<file path="config.mk">
export PLATFORM = ihp-sg13g2
export DESIGN_NAME = conv_channel_scheduler
export DESIGN_NICKNAME = d
export VERILOG_FILES = /design/src/rtl/conv_sched_pkg.sv /design/src/rtl/conv_channel_scheduler_window_index_counter.sv /design/src/rtl/conv_channel_scheduler.sv
export SDC_FILE = /design/constraint.sdc
export NUM_CORES = 1
export LEC_CHECK = 0
export BUFFER_PORTS_ARGS = -buffer_cell sg13g2_buf_2
export CORE_ASPECT_RATIO = 0.9
export CORE_MARGIN = 25
export CORE_UTILIZATION = 60
export CTS_BUF_LIST = sg13g2_buf_8
export DETAILED_ROUTE_END_ITERATION = 6
export HOLD_SLACK_MARGIN = 0.03
export PLACE_DENSITY = 0.84
export SYNTH_ARGS = -nofsm -noshare
export SYNTH_HDL_FRONTEND = slang
export SYNTH_HIERARCHICAL = 1
export SYNTH_SLANG_ARGS = --single-unit
</file>
<file path="constraint.sdc">
create_clock -name clock -period 2.34 [get_ports clock]
set_input_delay 0.117 -clock clock [delete_from_list [all_inputs] [get_ports clock]]
set_output_delay 0.117 -clock clock [all_outputs]
set_load 0.01 [all_outputs]
</file>
<file path="src/rtl/conv_sched_pkg.sv">
// Shared types and helpers for the convolution channel scheduler.
// CONV_SCHED_SATURATE_EN selects a saturating rather than wrapping output.
package conv_sched_pkg;

    typedef enum logic [1:0] {
        IDLE  = 2'd0,
        REQ   = 2'd1,
        WRITE = 2'd2,
        DONE  = 2'd3
    } state_e;

    function automatic int idx_width(input int n);
        return (n <= 1) ? 1 : $clog2(n);
    endfunction

    // Negative sums clamp to 0; optionally clamp to the positive maximum.
    function automatic logic signed [63:0] relu_sat(
        input logic signed [63:0] sum,
        input int                 wbit,
        input bit                 sat
    );
        logic signed [63:0] maxv;
        maxv = (64'sd1 <<< (wbit - 1)) - 64'sd1;
        if (sum < 0)
            return '0;
        if (sat && (sum > maxv))
            return maxv;
        return sum;
    endfunction

endpackage

</file>
<file path="src/rtl/conv_channel_scheduler_window_index_counter.sv">
// Row/column position counter over an OUT_DIM x OUT_DIM output map.
// Column advances first; last_pos flags the bottom-right position.
module window_index_counter
    import conv_sched_pkg::*;
#(
    parameter int OUT_DIM = 5,
    parameter int IDX_W   = 3
) (
    input  logic             clock,
    input  logic             reset,
    input  logic             clear,
    input  logic             inc,
    output logic [IDX_W-1:0] row,
    output logic [IDX_W-1:0] col,
    output logic             last_pos
);

    localparam logic [IDX_W-1:0] LAST = IDX_W'(OUT_DIM - 1);

    always_ff @(posedge clock or posedge reset) begin
        if (reset) begin
            row <= '0;
            col <= '0;
        end else if (clear) begin
            row <= '0;
            col <= '0;
        end else if (inc) begin
            if (col == LAST) begin
                col <= '0;
                row <= (row == LAST) ? '0 : row + IDX_W'(1);
            end else begin
                col <= col + IDX_W'(1);
            end
        end
    end

    assign last_pos = (row == LAST) && (col == LAST);

endmodule

</file>
<file path="src/rtl/conv_channel_scheduler.sv">
// Time-multiplexes one KxK conv engine over NUM_CH channels per output pixel.
// Build option: CONV_SCHED_SATURATE_EN clamps activations to the signed max.
module conv_channel_scheduler
    import conv_sched_pkg::*;
#(
    parameter  int SIZE      = 7,
    parameter  int SIZEKer   = 3,
    parameter  int NUM_CH    = 2,
    parameter  int WIDTH_BIT = 8,
    parameter  int ACC_W     = 24,
    localparam int OUT_DIM   = SIZE - SIZEKer + 1,
    localparam int IDX_W     = idx_width(OUT_DIM),
    localparam int CH_W      = idx_width(NUM_CH)
) (
    input  logic                        clock,
    input  logic                        reset,
    input  logic                        start,
    input  logic signed [WIDTH_BIT-1:0] bias,
    output logic                        busy,
    output logic                        done,
    output logic [IDX_W-1:0]            win_row,
    output logic [IDX_W-1:0]            win_col,
    output logic [CH_W-1:0]             ch_sel,
    output logic                        mac_req,
    input  logic                        mac_ack,
    input  logic signed [ACC_W-1:0]     mac_result,
    output logic                        wr_en,
    output logic [IDX_W-1:0]            wr_row,
    output logic [IDX_W-1:0]            wr_col,
    output logic signed [WIDTH_BIT-1:0] wr_data
);

    localparam logic [1:0] S_IDLE  = IDLE;
    localparam logic [1:0] S_REQ   = REQ;
    localparam logic [1:0] S_WRITE = WRITE;
    localparam logic [1:0] S_DONE  = DONE;

    localparam logic [CH_W-1:0] LAST_CH = CH_W'(NUM_CH - 1);

`ifdef CONV_SCHED_SATURATE_EN
    localparam bit SAT = 1'b1;
`else
    localparam bit SAT = 1'b0;
`endif

    logic [1:0]                  state;
    logic [CH_W-1:0]             ch;
    logic signed [ACC_W-1:0]     acc;
    logic signed [WIDTH_BIT-1:0] bias_q;
    logic                        done_q;
    logic [IDX_W-1:0]            row;
    logic [IDX_W-1:0]            col;
    logic                        last_pos;
    logic                        cnt_clear;
    logic signed [63:0]          sum64;

    window_index_counter #(
        .OUT_DIM (OUT_DIM),
        .IDX_W   (IDX_W)
    ) u_idx (
        .clock    (clock),
        .reset    (reset),
        .clear    (cnt_clear),
        .inc      (wr_en),
        .row      (row),
        .col      (col),
        .last_pos (last_pos)
    );

    assign busy      = (state != S_IDLE);
    assign mac_req   = (state == S_REQ);
    assign wr_en     = (state == S_WRITE);
    assign done      = done_q;
    assign cnt_clear = (state == S_IDLE) && start;
    assign win_row   = row;
    assign win_col   = col;
    assign ch_sel    = ch;
    assign wr_row    = wr_en ? row : '0;
    assign wr_col    = wr_en ? col : '0;

    assign sum64   = 64'(acc) + 64'(bias_q);
    assign wr_data = wr_en ? WIDTH_BIT'(relu_sat(sum64, WIDTH_BIT, SAT)) : '0;

    always_ff @(posedge clock or posedge reset) begin
        if (reset) begin
            state  <= S_IDLE;
            ch     <= '0;
            acc    <= '0;
            bias_q <= '0;
            done_q <= 1'b0;
        end else begin
            // done trails the DONE state so it lands in the first idle cycle
            done_q <= (state == S_DONE);
            case (state)
                S_IDLE: begin
                    if (start) begin
                        bias_q <= bias;
                        ch     <= '0;
                        acc    <= '0;
                        state  <= S_REQ;
                    end
                end
                S_REQ: begin
                    if (mac_ack) begin
                        acc <= acc + mac_result;
                        if (ch == LAST_CH)
                            state <= S_WRITE;
                        else
                            ch <= ch + CH_W'(1);
                    end
                end
                S_WRITE: begin
                    acc   <= '0;
                    ch    <= '0;
                    state <= last_pos ? S_DONE : S_REQ;
                end
                default: begin
                    state <= S_IDLE;
                end
            endcase
        end
    end

endmodule

</file>
<file path="ihp-sg13g2_excerpts/config.mk">
# Some lines of ihp-sg13g2/config.mk
# A value set with ?= is a default, which the design's own settings replace.
export DONT_USE_CELLS += \
sg13g2_lgcp_1 \
sg13g2_sighold \
sg13g2_slgcp_1 \
sg13g2_dfrbp_2
export IO_PLACER_V ?= Metal2
export IO_PLACER_H ?= Metal3
export MIN_ROUTING_LAYER    ?= Metal2
export MAX_ROUTING_LAYER    ?= Metal5
</file>
<file path="ihp-sg13g2_excerpts/tech.lef">
# Some lines of ihp-sg13g2/lef/sg13g2_tech.lef
LAYER Metal1
  TYPE ROUTING ;
  DIRECTION HORIZONTAL ;
  PITCH 0.42 ;
  WIDTH 0.16 ;
END Metal1
LAYER Metal2
  TYPE ROUTING ;
  DIRECTION VERTICAL ;
  PITCH 0.48 ;
  WIDTH 0.20 ;
END Metal2
LAYER Metal3
  TYPE ROUTING ;
  DIRECTION HORIZONTAL ;
  PITCH 0.42 ;
  WIDTH 0.20 ;
END Metal3
LAYER Metal4
  TYPE ROUTING ;
  DIRECTION VERTICAL ;
  PITCH 0.48 ;
  WIDTH 0.20 ;
END Metal4
LAYER Metal5
  TYPE ROUTING ;
  DIRECTION HORIZONTAL ;
  PITCH 0.42 ;
  WIDTH 0.20 ;
END Metal5
# Some lines of ihp-sg13g2/lef/sg13g2_stdcell.lef
SITE CoreSite
  CLASS CORE ;
  SIZE 0.48 BY 3.78 ;
END CoreSite
</file>
<file path="ihp-sg13g2_excerpts/setRC.tcl">
# Some lines of ihp-sg13g2/setRC.tcl
# kohm/um and pF/um, for estimates until the routed wires are extracted.
set_layer_rc -layer Metal2 -resistance 2.53519E-03 -capacitance 1.69121E-04
set_layer_rc -layer Metal3 -resistance 1.54329E-03 -capacitance 1.82832E-04
set_layer_rc -layer Metal4 -resistance 6.31424E-04 -capacitance 1.66454E-04
set_layer_rc -layer Metal5 -resistance 6.84051E-04 -capacitance 8.57431E-05
set_wire_rc -signal -resistance 2.07259E-03 -capacitance 1.73072E-04
set_wire_rc -clock -resistance 2.48603E-03 -capacitance 1.44812E-04
</file>
<file path="ihp-sg13g2_excerpts/cells.lib">
/* An excerpt, not the whole library; the values are those that the flow read. Cells: for some kinds
   of gate, the type with the most total area after synthesis of run 1. It also covers part of the
   worst setup path after layout of run 1. Delay tables are given for some arcs of that path. Of an
   arc's conditions, only those that set its delay on the path are kept. Other cells, attributes and
   tables are omitted. */
/* ihp-sg13g2/lib/sg13g2_stdcell_typ_1p20V_25C.lib */
library (sg13g2_stdcell_typ_1p20V_25C) {
  delay_model : table_lookup;
  capacitive_load_unit (1,pf);
  leakage_power_unit : "1pW";
  time_unit : "1ns";
  voltage_unit : "1V";
  nom_temperature : 25;
  nom_voltage : 1.2;
  operating_conditions (sg13g2_stdcell_typ_1p20V_25C) {
    process : 1;
    temperature : 25;
    voltage : 1.2;
  }
  lu_table_template (TIMING_DELAY_7x7ds1) {
    variable_1 : input_net_transition;
    variable_2 : total_output_net_capacitance;
  }
  cell (sg13g2_a221oi_1) {
    area : 14.5152;
    pin (Y) {
      direction : "output";
      function : "!((A1*A2)+(B1*B2)+C1)";
      timing () {
        related_pin : "B1";
        timing_sense : negative_unate;
        timing_type : combinational;
        when : "(A1 * !A2 * B2 * !C1)";
        cell_rise (TIMING_DELAY_7x7ds1) {
          index_1 ("0.0186, 0.0966, 0.174, 0.3294, 0.6408, 1.263, 2.5074");
          index_2 ("0.001, 0.0234, 0.039, 0.0648, 0.108, 0.18, 0.3");
          values ( \
            "0.0954356, 0.296232, 0.433787, 0.660945, 1.04095, 1.67418, 2.72955", \
            "0.122105, 0.32595, 0.464102, 0.691878, 1.0722, 1.70558, 2.76193", \
            "0.141586, 0.351917, 0.490416, 0.718543, 1.0994, 1.73289, 2.78956", \
            "0.169938, 0.40228, 0.54362, 0.772564, 1.15366, 1.78748, 2.84372", \
            "0.207464, 0.48954, 0.64349, 0.881386, 1.26593, 1.90095, 2.95675", \
            "0.254606, 0.618826, 0.801697, 1.06937, 1.4767, 2.12261, 3.17955", \
            "0.323366, 0.80188, 1.03714, 1.36095, 1.83484, 2.5348, 3.6255" \
          );
        }
      }
    }
    pin (A1) {
      direction : "input";
      capacitance : 0.00296655;
      rise_capacitance : 0.00294125;
      fall_capacitance : 0.00299185;
    }
    pin (A2) {
      direction : "input";
      capacitance : 0.00300247;
      rise_capacitance : 0.00305076;
      fall_capacitance : 0.00295419;
    }
    pin (B1) {
      direction : "input";
      capacitance : 0.00292453;
      rise_capacitance : 0.00291621;
      fall_capacitance : 0.00293285;
    }
    pin (B2) {
      direction : "input";
      capacitance : 0.00302059;
      rise_capacitance : 0.00308525;
      fall_capacitance : 0.00295594;
    }
    pin (C1) {
      direction : "input";
      capacitance : 0.0028559;
      rise_capacitance : 0.00293337;
      fall_capacitance : 0.00277843;
    }
  }
  cell (sg13g2_buf_4) {
    area : 14.5152;
    pin (X) {
      direction : "output";
      function : "A";
      timing () {
        related_pin : "A";
        timing_sense : positive_unate;
        timing_type : combinational;
        cell_rise (TIMING_DELAY_7x7ds1) {
          index_1 ("0.0186, 0.0966, 0.174, 0.3294, 0.6408, 1.263, 2.5074");
          index_2 ("0.001, 0.0936, 0.156, 0.2592, 0.432, 0.72, 1.2");
          values ( \
            "0.0708627, 0.146472, 0.190494, 0.262318, 0.382614, 0.582578, 0.915767", \
            "0.112562, 0.189354, 0.233147, 0.305124, 0.425221, 0.625319, 0.958699", \
            "0.142069, 0.221334, 0.264958, 0.336668, 0.456993, 0.657009, 0.989728", \
            "0.186016, 0.270647, 0.313167, 0.384914, 0.504516, 0.704125, 1.03711", \
            "0.250398, 0.343617, 0.387176, 0.458528, 0.576566, 0.774763, 1.10751", \
            "0.343592, 0.452729, 0.497676, 0.567669, 0.685707, 0.882699, 1.21466", \
            "0.476174, 0.609273, 0.659483, 0.731131, 0.84833, 1.04444, 1.3752" \
          );
        }
      }
    }
    pin (A) {
      direction : "input";
      capacitance : 0.00370215;
      rise_capacitance : 0.0038592;
      fall_capacitance : 0.00354511;
    }
  }
  cell (sg13g2_dfrbpq_1) {
    area : 48.9888;
    cell_leakage_power : 510.516;
    pin (Q) {
      direction : "output";
      function : "IQ";
    }
    pin (CLK) {
      direction : "input";
      capacitance : 0.00276968;
      rise_capacitance : 0.00296935;
      fall_capacitance : 0.00253673;
    }
    pin (D) {
      direction : "input";
      capacitance : 0.00141962;
      rise_capacitance : 0.00140953;
      fall_capacitance : 0.00142972;
    }
    pin (RESET_B) {
      direction : "input";
      capacitance : 0.00508666;
      rise_capacitance : 0.00509659;
      fall_capacitance : 0.00507838;
    }
    ff (IQ,IQN) {
      clear : "RESET_B'";
      clocked_on : "CLK";
      next_state : "D";
    }
  }
  cell (sg13g2_nand2_1) {
    area : 7.2576;
    cell_leakage_power : 81.2456;
    pin (Y) {
      direction : "output";
      function : "!(A*B)";
    }
    pin (A) {
      direction : "input";
      capacitance : 0.00288593;
      rise_capacitance : 0.00292764;
      fall_capacitance : 0.00284422;
    }
    pin (B) {
      direction : "input";
      capacitance : 0.00297812;
      rise_capacitance : 0.00309603;
      fall_capacitance : 0.0028602;
    }
  }
  cell (sg13g2_nor2_1) {
    area : 7.2576;
    cell_leakage_power : 82.9235;
    pin (Y) {
      direction : "output";
      function : "!(A+B)";
    }
    pin (A) {
      direction : "input";
      capacitance : 0.00304068;
      rise_capacitance : 0.00301218;
      fall_capacitance : 0.00306918;
    }
    pin (B) {
      direction : "input";
      capacitance : 0.00291906;
      rise_capacitance : 0.00299277;
      fall_capacitance : 0.00284534;
    }
  }
  cell (sg13g2_o21ai_1) {
    area : 9.072;
    cell_leakage_power : 126.64;
    pin (Y) {
      direction : "output";
      function : "!((A1+A2)*B1)";
      timing () {
        related_pin : "A1";
        timing_sense : negative_unate;
        timing_type : combinational;
        cell_rise (TIMING_DELAY_7x7ds1) {
          index_1 ("0.0186, 0.0966, 0.174, 0.3294, 0.6408, 1.263, 2.5074");
          index_2 ("0.001, 0.0234, 0.039, 0.0648, 0.108, 0.18, 0.3");
          values ( \
            "0.0668415, 0.223627, 0.330984, 0.508018, 0.804765, 1.29807, 2.12143", \
            "0.0953483, 0.256032, 0.363672, 0.540956, 0.837477, 1.33134, 2.15476", \
            "0.113884, 0.283765, 0.391799, 0.569293, 0.86581, 1.36012, 2.18272", \
            "0.14018, 0.334521, 0.447091, 0.626565, 0.923634, 1.41808, 2.24234", \
            "0.177062, 0.419033, 0.545726, 0.737104, 1.04045, 1.5361, 2.35958", \
            "0.230108, 0.545586, 0.69841, 0.92049, 1.25197, 1.76604, 2.59242", \
            "0.311662, 0.729801, 0.929623, 1.20332, 1.59581, 2.17108, 3.04503" \
          );
        }
      }
    }
    pin (A1) {
      direction : "input";
      capacitance : 0.00337155;
      rise_capacitance : 0.00346418;
      fall_capacitance : 0.00327892;
    }
    pin (A2) {
      direction : "input";
      capacitance : 0.0033406;
      rise_capacitance : 0.00352754;
      fall_capacitance : 0.00315366;
    }
    pin (B1) {
      direction : "input";
      capacitance : 0.00320963;
      rise_capacitance : 0.00329962;
      fall_capacitance : 0.00311964;
    }
  }
  cell (sg13g2_xnor2_1) {
    area : 14.5152;
    cell_leakage_power : 194.767;
    pin (Y) {
      direction : "output";
      function : "!(A^B)";
    }
    pin (A) {
      direction : "input";
      capacitance : 0.00562179;
      rise_capacitance : 0.00565498;
      fall_capacitance : 0.0055886;
    }
    pin (B) {
      direction : "input";
      capacitance : 0.00508831;
      rise_capacitance : 0.00510961;
      fall_capacitance : 0.00506701;
    }
  }
}
</file>
# Word level (Yosys, flattened, before mapping)
# Index checks and enable logic that the tools add are counted.
# Widths: inputs -> output; s select.
op_classes:
  n_addsub: 5
  n_lt_le_gt_ge: 1
  eq_ne: 8
  n_mux: 25
  reduce_logical: 11
ops:
  columns: ["operator", "count"]
  rows:
  - ["$pmux 24 s3", 1]
  - ["$mux 24", 2]
  - ["$mux 3", 9]
  - ["$add 24x8->25", 1]
  - ["$lt 25x1->1 const B", 1]
  - ["$add 24x24->24", 1]
  - ["$mux 8", 3]
  - ["$mux 2", 4]
  - ["$add 3x1->3 const B", 2]
  - ["$eq 3x3->1 const B", 2]
  - ["$pmux 2 s3", 1]
  - ["$reduce_and 3->1", 2]
  - ["$reduce_bool 2->1", 3]
  - ["$eq 2x2->1 const B", 2]
  - ["$mux 1", 4]
  - ["$ne 2x1->1 const B", 2]
  - ["$reduce_and 2->1", 2]
  - ["$pmux 1 s3", 1]
  - ["$reduce_bool 3->1", 1]
  - ["$eq 2x1->1 const B", 1]
  - ["$logic_and 1x1->1", 2]
  - ["$logic_not 2->1", 1]
  - ["$ne 2x2->1 const B", 1]
  - ["$add 1x1->1 const B", 1]
totals:
  ff_bits: 42
  out_inout_bits: 25
  elab_cells: 57

# Logic depth before layout (Yosys ltp)
# Gate-level depths: netlist of run 1.
logic_depth:
  ltp_word: 5
  ltp_mapped: 14
  mapped_depth_nobuf: 12

# By module
# The synthesis of run 1 kept the hierarchy.
modules_own_cells:
  columns: ["mod", "instances", "cells_per_inst", "area_each_um2", "seq_area_each_um2"]
  rows:
  - ["conv_channel_scheduler", 1, 460, 5800.2, 1763.6]
  - ["window_index_counter", 1, 43, 653.1, 293.9]

# Least setup slack after synthesis of run 1
# No wires, ideal clock.
synth_timing:
  path_kind: "reg2reg"
  start: "register acc[5]"
  end: "register acc[21]"
  setup_ns: 0.119
  arrival_time_ns: 1.811
  slack_ns: 0.410
  stages_incl_launch_ff: 15
  path_buffers: 2
  cell_sequence: "dfrbpq_1 buf_8 or2_1 a221oi_1 o21ai_1 a221oi_1 buf_2 o21ai_1 o21ai_1 a21oi_2 o21ai_1 a21oi_2 xnor2_1 a21o_1 a21o_1"
synth_via:
  elab_chain_len: 3
synth_lines:
  columns: ["item", "line_no", "rtl"]
  rows:
  - ["from (decl)", "conv_channel_scheduler.sv:48", "logic signed [ACC_W-1:0] acc;"]
  - ["from (signal assigned)", "conv_channel_scheduler.sv:105", "acc <= acc + mac_result;"]
  - ["$add 24x24->24", "conv_channel_scheduler.sv:105", null]
  - ["$mux 24", "conv_channel_scheduler.sv:104", "if (mac_ack) begin"]
  - ["$pmux 24 s3", "conv_channel_scheduler.sv:94", "case (state)"]
# No other way between the ends. The select of a mux whose other input is x is not followed.
# A chain may end at the register's enable or synchronous reset.

# Worst setup path after layout of run 1
layout_timing:
  start: "register acc[0]"
  end: "output port wr_data[6]"
layout_via:
  elab_chain_len: 5
layout_lines:
  columns: ["item", "line_no", "rtl"]
  rows:
  - ["$add 24x8->25 *", "conv_channel_scheduler.sv:81", "assign sum64 = 64'(acc) + 64'(bias_q);"]
  - ["$lt 25x1->1", "conv_sched_pkg.sv:24", "if (sum < 0)"]
  - ["$mux 1", "conv_sched_pkg.sv:24", null]
  - ["$mux 8 *", "conv_sched_pkg.sv:26", "if (sat && (sum > maxv))"]
  - ["$mux 8 *", "conv_channel_scheduler.sv:82", "assign wr_data = wr_en ? WIDTH_BIT'(relu_sat(sum64, WIDTH_BIT, SAT)) : '0;"]
  - ["to (decl)", "conv_channel_scheduler.sv:30", "output logic signed [WIDTH_BIT-1:0] wr_data"]
# Mark *: on every way between the ends. The rest lies on a longest branch, timed or not.

# The excerpt's cells in the synthesized netlist of run 1
synth_cell_usage:
  columns: ["lib_cell", "count", "area_um2"]
  rows:
  - ["dfrbpq_1", 42, 2057.5]
  - ["o21ai_1", 69, 626.0]
  - ["nand2_1", 50, 362.9]
  - ["xnor2_1", 25, 362.9]
  - ["nor2_1", 46, 333.8]
  - ["a221oi_1", 5, 72.6]
  - ["buf_4", 4, 58.1]
  - ["types not in the excerpt (27)", 262, 2579.6]
  - ["total", 503, 6453.3]

# Worst setup path after layout of run 1, arc by arc
# With extracted wires. A load is pins plus wire; the timer also models wire resistance, so a delay can differ from the table's value at that load.
layout_path_start:
  path_kind: "reg2out"
  launch_clk_at_ns: 0.1739
layout_arcs:
  columns: ["lib_cell", "arc", "edge_in_out", "input_wire_delay_ns", "input_transition_ns", "load_pF", "arc_delay_ns"]
  rows:
  - ["dfrbpq_2", "CLK->Q", "rise->fall", 0.0000, 0.0283, 0.0334, 0.2153]
  - ["a22oi_1", "B1->Y", "fall->rise", 0.0003, 0.0635, 0.0127, 0.1454]
  - ["o21ai_1", "A1->Y", "rise->fall", 0.0001, 0.1429, 0.0084, 0.1198]
  - ["a221oi_1", "B1->Y", "fall->rise", 0.0001, 0.0776, 0.0125, 0.2196]
  - ["o21ai_1", "A1->Y", "rise->fall", 0.0002, 0.2178, 0.0045, 0.1151]
  - ["a21o_2", "A1->X", "fall->fall", 0.0000, 0.0676, 0.0127, 0.1550]
  - ["o21ai_1", "A1->Y", "fall->rise", 0.0002, 0.0438, 0.0143, 0.1700]
  - ["a21oi_1", "A2->Y", "rise->fall", 0.0001, 0.1747, 0.0085, 0.1307]
  - ["a21oi_2", "B1->Y", "fall->rise", 0.0001, 0.0826, 0.0133, 0.1001]
  - ["o21ai_1", "A2->Y", "rise->fall", 0.0001, 0.0859, 0.0035, 0.0711]
  - ["nor2b_1", "B_N->Y", "fall->fall", 0.0000, 0.0424, 0.0045, 0.0776]
  - ["o21ai_1", "A2->Y", "fall->rise", 0.0000, 0.0469, 0.0064, 0.1081]
  - ["buf_4", "A->X", "rise->rise", 0.0001, 0.0995, 0.0448, 0.1494]
  - ["nor2_1", "A->Y", "rise->fall", 0.0005, 0.0612, 0.0081, 0.0594]
  - ["buf_2", "A->X", "fall->fall", 0.0001, 0.0420, 0.0139, 0.0892]
layout_path_end:
  arrival_time_ns: 2.1018
  t_required_ns: 2.2230
  slack_ns: 0.1212

==> results of run 1 <==
-- tightest hold or removal path, delay by kind of cell --
kind / cells / cell delay, ns
AOI/OAI and AO/OA: 1 / 0.04
buffers and inverters: 1 / 0.06
and+or+nand+nor: 1 / 0.03
-- how the worst min path moves through the flow --
stage / depth (start not counted) / to / slack (ns) / startpoint
after global placement: 3 / bias_q[4] / 0.28 / bias[4]
final: 3 / bias_q[7] / 0.10 / bias[7]
after global routing: 3 / bias_q[4] / 0.08 / bias[4]
after floorplan: 2 / bias_q[2] / 0.21 / bias[2]
after detailed placement: 3 / bias_q[2] / 0.28 / bias[2]
after CTS: 3 / bias_q[4] / 0.09 / bias[4]
-- state kept, by name, indices dropped and copies added (netlist names) --
name / cells
u_idx/col: 3
bias_q: 8
state: 2
u_idx/row: 3
acc: 24
done: 1
ch_sel: 1
-- power breakdown --
| group | total, uW | internal [uW] | switching, uW |
|---|---|---|---|
| combinational | 1540 | 659 | 885 |
| clock | 492 | 290 | 201 |
| sequential | 1570 | 1350 | 220 |
-- cell families (layout without fill, tap and decap cells) --
logic type      after synthesis  after routing  synth area share
xor+xnor                     37             37           0.08322
simple gates                206            206            0.2783
mux                          10             10           0.03121
flops                        42             42            0.3188
buf+inv                      74            149           0.08182
compound gates              134            134            0.2066
-- stage by stage --
stage	power, uW	TNS (ns)
2_1_floorplan	2684	0
3_3_place_gp	2944	0
3_5_place_dp	3017	0
4_1_cts	3532	0
5_1_grt	3838	-0.1551
6_report	3602	0
-- layout make-up --
type                            instances  area (um2)  share of cell area
Multi-Input combinational cell        387        3890              0.5382
Timing Repair Buffer                  100       847.3              0.1172
Sequential cell                        42        2061              0.2851
Clock buffer                            9       212.3             0.02937
Clock inverter                          6       32.66            0.004518
Inverter                               34       185.1             0.02560
-- per-layer routing --
| metal | up-vias | global-route usage | routed length, um |
|---|---|---|---|
| Metal1 | 1877 | - | - |
| Metal3 | 119 | 0.1170 | 5886 |
| Metal5 | - | 0 | 46 |
| Metal4 | 4 | 0.001737 | 720 |
| Metal2 | 1673 | 0.2138 | 7385 |
-- what timing repair did --
item	in CTS	in global routing
pin swaps	1	14
gates cloned	0	0
setup buffers	1	9
gates resized for setup	1	8
endpoints found under the setup margin	8	13
-- placed cells by master, fill, tap and decap left out, types with 5 or more instances in the layout --
cell,synthesis,routed
nor2_1,46,46
a221oi_1,5,5
mux2_1,9,9
nand4_1,6,6
buf_2,4,63
a21oi_1,30,29
and2_1,19,19
o21ai_1,69,69
dfrbpq_1,42,40
nand2_1,50,49
nor4_1,6,5
a21o_1,14,13
xor2_1,12,12
buf_8,1,9
inv_1,34,40
a22oi_1,13,13
buf_1,31,36
xnor2_1,25,25
or3_1,8,8
or2_1,9,9
nor2b_1,17,17
nor3_1,14,14
nand3_1,17,17
==> flow_summary_export.csv, run 1 <==
group,metric,value,unit
run,max-cap-violations,0,
die,design.core.area,10250,um2
worst_setup_path,endpoint,"wr_data[6]",
power,p_leak,0.2227,uW
cts,cts.clk_slew.worst_paths,0.03,ns
route,via_count,3673,
grt,grt_max_degree,9,
worst_setup_path,end_kind,"output pin",
finish,fillers,536,
worst_setup_path,slowest_stage,"dfrbpq_2",
sta,drv_slew,0,
logic_synthesis,synthTopCellsByCount,"o21ai_1, nand2_1, nor2_1, dfrbpq_1, inv_1",
finish,antenna_cells,0,
finish,nNetsFinal,610,
worst_setup_path,worstSetupStartpointType,"register",
die,dieArea,23640,um2
worst_setup_path,slowest_delay,0.22,ns
finish,area_delta_synth_final,12.00,%
sta,hold_viol,0,
finish,fin_util,0.7051,
logic_synthesis,yosysWarnings,4,
power,power_density,498.3,nW/um2
grt,grt_pass1_wl,22020,um
cts,cts_buffers,9,
worst_setup_path,r2r_end,"acc[23]",
worst_setup_path,r2r-start,"acc[5]",
worst_setup_path,cp.depth,14,
logic_synthesis,syn_area_per_cell,12.83,um2
die,die_h,148.4,um
power,ir_drop,6402,uV
placement,port_buffers,60,
route,ant_nets,0,
placement,hpwl,10830,um
route,viasPerCell,6.355,
sta,rsz0062_at_grt,"true",
worst_setup_path,path_max_fanout,8,
logic_synthesis,netlist_area,6454,um2
cts,cts_sinks,42,
finish,stdcell_count,578,
die,fp.dieW,159.3,um
worst_setup_path,critical_path_class,"register to output pin",
worst_setup_path,crit_path_frequent_cell,"o21ai_1",
cts,cts_tree,"built",
grt,grt_usage,0.07998,
cts,cts_hold_buf,0,
route,finalWirelength,14040,um
route,wl_per_cell,24.29,um
die,num_tap_cells,0,
placement,pre_cts_slack,0.08796,ns
logic_synthesis,ys_top_cells_by_area,"dfrbpq_1, o21ai_1, nand2_1",
cts,htreeDepth,3,
placement,dpl.cell_count,553,
logic_synthesis,yosysTopAreaCellShare,0.3188,
logic_synthesis,ys_ff_latch,42,
logic_synthesis,synth_seq_area_share,0.3188,
worst_setup_path,ff2ff_path_depth,13,
worst_setup_path,crit_path_cell_trace,"a22oi_1 > o21ai_1 > a221oi_1 > o21ai_1 > a21o_2 > o21ai_1 > a21oi_1 > a21oi_2 > o21ai_1 > nor2b_1 > o21ai_1 > buf_4 > nor2_1 > buf_2",
worst_setup_path,startpoint,"acc[0]",
logic_synthesis,synth_cells,503,
sta,slew_headroom,0.8988,
grt,first_global_vias,3522,
worst_setup_path,cp_top_family,"compound AO/OA/AOI/OAI gates",
worst_setup_path,critPathBufInv,2,
route,drc,0,
finish,stdcell_area,7229,um2
cts,clkLatencyLatePin,0.18,ns
logic_synthesis,syn_nets,539,
sta,post-route-period-util,0.9482,
logic_synthesis,synth_cell_types,34,
sta,post-route-min-period,2.219,ns
sta,timing_worst_slew_pin_value,0.2536,ns
sta,worst_slack,0.1212,ns
die,num_rows,25,
sta,setup_viol,0,
worst_setup_path,rrSetupSlack,0.14,ns
cts,cts_root_buf,"buf_8",
route,drtIter0Drc,245,
placement,globalplace.congestion,0.4915,
die,ios,61,
cts,clk_path_buf_depth,2,
status,run_status,"finished, final reports clean",
finish,layout-drive-gt1-share,0.1488,
min_path,min_path_type,"input pin to register",
sta,holdWs,0.1006,ns
logic_synthesis,ys.flop_type,"dfrbpq_1",
grt,antenna_found_initial,0,
sta,max_freq,450.7,MHz
grt,gr-total-overflow,0,
worst_setup_path,cp.required,2.22,ns
sta,skew,0.004014,ns
die,start_util,0.6296,
worst_setup_path,cp.arrival,2.10,ns
route,dr.pass1.iters,4,
logic_synthesis,synth_top_cell_by_area,"dfrbpq_1",
logic_synthesis,yosysMostFrequentCell,"o21ai_1",
sta,drv_fanout,0,
placement,post_dp_cell_area,6875,um2
(Power assumes the default switching activity.)
==> run 2, diff against run 1 <==
- SYNTH_HIERARCHICAL: 1 -> unset
==> flow_summary_export.csv, run 2 <==
group,metric,value,unit
sta,skew,0.002786,ns
logic_synthesis,synth_cells,490,
sta,post-route-min-period,2.191,ns
die,design.core.area,10300,um2
sta,slew_headroom,0.8911,
worst_setup_path,slowest_delay,0.24,ns
worst_setup_path,path_max_fanout,8,
power,p_leak,0.2330,uW
worst_setup_path,cp.arrival,2.07,ns
run,max-cap-violations,0,
finish,mostFrequentLayoutCells,"buf_2, o21ai_1, nor2_1",
finish,antenna_cells,0,
die,num_tap_cells,0,
die,start_util,0.6284,
finish,area_delta_synth_final,9.871,%
worst_setup_path,worstSetupStartpointType,"register",
cts,cts.clk_slew.worst_paths,0.03,ns
finish,largest_register,"acc",
grt,gr-total-overflow,0,
logic_synthesis,yosysMostFrequentCell,"o21ai_1",
logic_synthesis,synth_cell_types,34,
route,dr.pass1.iters,4,
logic_synthesis,netlist_area,6470,um2
sta,hold_viol,0,
worst_setup_path,crit_path_frequent_cell,"o21ai_1",
sta,timing_worst_slew_pin_value,0.2730,ns
cts,clkLatencyLatePin,0.17,ns
worst_setup_path,end_kind,"output pin",
die,num_rows,25,
worst_setup_path,ff2ff_path_depth,11,
route,via_count,3560,
grt,grt_usage,0.07678,
sta,post-route-period-util,0.9365,
finish,top_regs,"acc: 24 flops, bias_q: 8 flops",
route,finalWirelength,13580,um
die,fp.dieW,159.5,um
die,ios,61,
cts,cts_sinks,42,
worst_setup_path,startpoint,"acc[0]",
grt,grt_max_degree,9,
finish,layout-drive-gt1-share,0.1423,
cts,cts_buffers,9,
min_path,min_path_type,"input pin to register",
placement,port_buffers,60,
die,dieArea,23680,um2
logic_synthesis,ys.flop_type,"dfrbpq_1",
finish,largest_reg_flops,24,
logic_synthesis,ys_top_cells_by_area,"dfrbpq_1, o21ai_1, xnor2_1",
logic_synthesis,syn_nets,526,
worst_setup_path,cp.required,2.22,ns
power,ir_drop,4744,uV
die,die_h,148.5,um
cts,cts_root_buf,"buf_8",
finish,mostFrequentLayoutCell,"buf_2",
min_path,hold_depth,3,
status,run_status,"finished, final reports clean",
worst_setup_path,crit_path_cell_trace,"a22oi_1 > o21ai_1 > a221oi_1 > o21ai_1 > a21o_1 > o21ai_1 > a221oi_1 > or3_1 > o21ai_1 > a21oi_2 > and2_1 > buf_2",
logic_synthesis,yosysWarnings,1,
route,ant_nets,0,
placement,globalplace.congestion,0.4894,
cts,clk_path_buf_depth,2,
worst_setup_path,r2r-start,"acc[0]",
min_path,hp-start,"bias[6]",
logic_synthesis,yosysTopAreaCellShare,0.3180,
grt,antenna_found_initial,0,
sta,holdWs,0.1204,ns
power,power_density,494.1,nW/um2
logic_synthesis,synth_top_cell_by_area,"dfrbpq_1",
worst_setup_path,critical_path_class,"register to output pin",
sta,drv_slew,0,
cts,cts_hold_buf,0,
logic_synthesis,synth_seq_area_share,0.3180,
logic_synthesis,ys_ff_latch,42,
route,viasPerCell,6.414,
placement,post_dp_cell_area,6838,um2
worst_setup_path,slowest_stage,"dfrbpq_1",
cts,cts_tree,"built",
sta,drv_fanout,0,
sta,max_freq,456.3,MHz
placement,hpwl,10930,um
sta,setup_viol,0,
route,wl_per_cell,24.46,um
finish,fin_util,0.6904,
grt,grt_pass1_wl,21570,um
grt,first_global_vias,3499,
route,drc,0,
logic_synthesis,synthTopCellsByCount,"o21ai_1, nor2_1, nand2_1, dfrbpq_1, a21oi_1",
finish,nNetsFinal,587,
route,drtIter0Drc,266,
finish,stdcell_area,7109,um2
cts,htreeDepth,3,
logic_synthesis,syn_area_per_cell,13.20,um2
[run 2: timing repair]
| item | CTS | global route |
|---|---|---|
| setup buffers | 0 | 2 |
| gates resized for setup | 0 | 3 |
| setup endpoints to repair | 0 | 8 |
[run 2: final cells by class]
type | instances | area [um2]
Sequential cell | 42 | 2059
Multi-Input combinational cell | 381 | 3886
Clock inverter | 6 | 32.66
Timing Repair Buffer | 88 | 747.5
Inverter | 29 | 170.6
Fill cell | 531 | 3188
Clock buffer | 9 | 212.3
[run 2: worst max-delay path, delay by kind of cell (launching register included)]
family          cells  cell delay (ns)
flops               1             0.24
simple gates        2             0.30
buf+inv             1             0.09
compound gates      9             1.28
[run 2: where the power goes]
part / switching [uW] / internal [uW]
combinational: 799 / 630
clock: 196 / 290
sequential: 242 / 1350
[run 2: cells by family (layout without fill, tap and decap cells)]
family                    Yosys count  count (layout)  synth area share
and+or+nand+nor                   213             213            0.2964
xor gates and xnor gates           39              39           0.08750
buffers and inverters              67             132           0.08273
AOI/OAI and AO/OA                 121             121            0.1929
DFF                                42              42            0.3180
muxes                               8               8           0.02243
[run 2: path summary, 6_finish.rpt]
kind | endpoint | slack (ns)
min | bias_q[6] | 0.12
max reg2reg | acc[16] | 0.28
min in group asynchronous | bias_q[1] | 0.27
max | wr_data[6] | 0.15
min reg2reg | state[1] | 0.31
max in group asynchronous | acc[17] | 1.49
[run 2: layer usage]
metal   routed length, um  up-vias  GRT usage
Metal1                  -     1849          -
Metal2               7321     1615     0.1980
Metal3               5815       96     0.1179
Metal4                440        0   0.001346
Metal5                  0        -          0
[run 2: metrics by stage]
| stage | std cells | total power [uW] | setup slack (ns) | TNS (ns) |
|---|---|---|---|---|
| floorplan | 490 | 2685 | 0.5020 | 0 |
| global placement | 538 | 2934 | 0.3500 | 0 |
| detailed placement | 538 | 2998 | 0.2557 | 0 |
| CTS | 553 | 3492 | 0.03773 | 0 |
| global route | 555 | 3735 | -0.002467 | -0.002467 |
| finish | 555 | 3513 | 0.1485 | 0 |
==> run 3, diff against run 2 <==
- CORE_UTILIZATION: 60 -> 55
- PLACE_DENSITY: 0.84 -> 0.78
==> flow_summary_export.csv, run 3 (same netlist as run 2, synthesis figures left out) <==
group,metric,value,unit
route,ant_nets,0,
route,drtIter0Drc,205,
finish,mostFrequentLayoutCells,"buf_2, o21ai_1, nor2_1",
finish,fin_util,0.6357,
route,via_count,3488,
grt,first_global_vias,3400,
cts,cts_root_buf,"buf_8",
die,ios,61,
worst_setup_path,startpoint,"acc[1]",
finish,area_delta_synth_final,9.843,%
sta,slew_headroom,0.8968,
sta,finalSetupTns,0,ns
power,power_density,496.3,nW/um2
worst_setup_path,end_kind,"output pin",
grt,gr-total-overflow,0,
die,fp.dieW,164.3,um
finish,antenna_cells,0,
sta,skew,0.003043,ns
power,ir_drop,9216,uV
sta,worst_slack,0.1965,ns
worst_setup_path,r2r_end,"acc[17]",
cts,cts_sinks,42,
finish,largest_register,"acc",
finish,largest_reg_flops,24,
grt,grtUsagemetal4,0.002125,
run,max-cap-violations,0,
sta,drv_slew,0,
sta,post-route-period-util,0.9160,
worst_setup_path,worstSetupStartpointType,"register",
finish,stdcell_count,555,
route,finalWirelength,13750,um
worst_setup_path,cp.required,2.22,ns
die,num_tap_cells,0,
route,wl_per_cell,24.77,um
grt,top_usage_layer,"Metal2",
placement,hpwl,11080,um
cts,clk_path_buf_depth,2,
sta,drv_fanout,0,
grt,globalRoutemetal3Util,0.1114,
finish,nNetsFinal,587,
cts,htreeDepth,3,
cts,cts_hold_buf,0,
placement,pre_cts_slack,0.2358,ns
grt,antenna_found_initial,0,
sta,post-route-min-period,2.144,ns
sta,holdWs,0.1172,ns
grt,use_metal2,0.1948,
cts,cts_buffers,9,
placement,globalplace.congestion,0.5125,
worst_setup_path,rrSetupSlack,0.28,ns
cts,cts.clk_slew.worst_paths,0.03,ns
sta,timing_worst_slew_pin_value,0.2588,ns
worst_setup_path,critical_path_class,"register to output pin",
sta,setup_viol,0,
finish,layout-drive-gt1-share,0.1423,
route,drc,0,
cts,cts_tree,"built",
worst_setup_path,ff2ff_path_depth,11,
grt,grt_usage,0.07502,
sta,max_freq,466.5,MHz
route,viasPerCell,6.285,
die,start_util,0.5787,
die,die_h,152.9,um
route,dr.pass1.iters,4,
power,p_leak,0.2876,uW
worst_setup_path,path_max_fanout,8,
cts,clkLatencyLatePin,0.17,ns
worst_setup_path,endpoint,"wr_data[5]",
sta,rsz0062_at_grt,"false",
die,design.core.area,11180,um2
placement,port_buffers,60,
grt,grt_pass1_wl,21900,um
grt,grt_max_degree,9,
finish,mostFrequentLayoutCell,"buf_2",
worst_setup_path,cp.arrival,2.03,ns
worst_setup_path,r2r-start,"acc[7]",
min_path,min_path_type,"input pin to register",
die,dieArea,25130,um2
status,run_status,"finished, final reports clean",
finish,top_regs,"acc: 24 flops, bias_q: 8 flops",
die,num_rows,26,
placement,dpl.cell_count,538,
sta,hold_viol,0,
[run 3: final cells by class]
cell class,count,area [um2]
Sequential cell,42,2061
Multi-Input combinational cell,381,3883
Timing Repair Buffer,88,747.5
Inverter,29,170.6
Clock inverter,6,32.66
Clock buffer,9,212.3
Fill cell,614,4073
[run 3: routing by layer]
metal / routed length, um / share of wire
Metal2: 7534 / 0.55
Metal3: 5793 / 0.42
Metal4: 398 / 0.029
Metal5: 19 / 0.0014
[run 3: how the worst min path moves through the flow]
stage / startpoint / slack (ns) / depth (start not counted) / endpoint
global placement: bias[6] / 0.29 / 3 / bias_q[6]
CTS: bias[6] / 0.11 / 3 / bias_q[6]
detailed placement: bias[6] / 0.30 / 3 / bias_q[6]
floorplan: bias[6] / 0.21 / 2 / bias_q[6]
finish: bias[6] / 0.12 / 3 / bias_q[6]
global route: bias[5] / 0.12 / 2 / bias_q[5]
[run 3: where the power goes]
| part | total [uW] | switching (uW) | internal, uW |
|---|---|---|---|
| Clock | 489 | 198 | 290 |
| Sequential | 1610 | 253 | 1360 |
| Combinational | 1430 | 801 | 628 |
| Total | 3530 | 1250 | 2280 |
[run 3: per-stage QoR]
stage	instance area [um2]	power (uW)
6_report	7107	3528
5_1_grt	7107	3758
4_1_cts	7083	3504
3_5_place_dp	6838	3007
3_3_place_gp	6838	2942
2_1_floorplan	6470	2685
[run 3: worst max-delay path, cell delays in order, from the launching register on]
cell and delay [ns]:
dfrbpq_2 0.23, a22oi_1 0.14, o21ai_1 0.10, a221oi_1 0.17, buf_1 0.12, nor3_1 0.04, a21o_1 0.15, o21ai_1 0.15
a221oi_1 0.10, or3_1 0.18, o21ai_1 0.12, a21oi_2 0.15, and2_1 0.11, buf_2 0.09
[run 3: repair_timing]
item                                    4_1_cts  5_1_grt
gates resized for setup                       0        3
endpoints found under the setup margin        0        8
setup buffers                                 0        2
hold endpoints to repair                      0        0
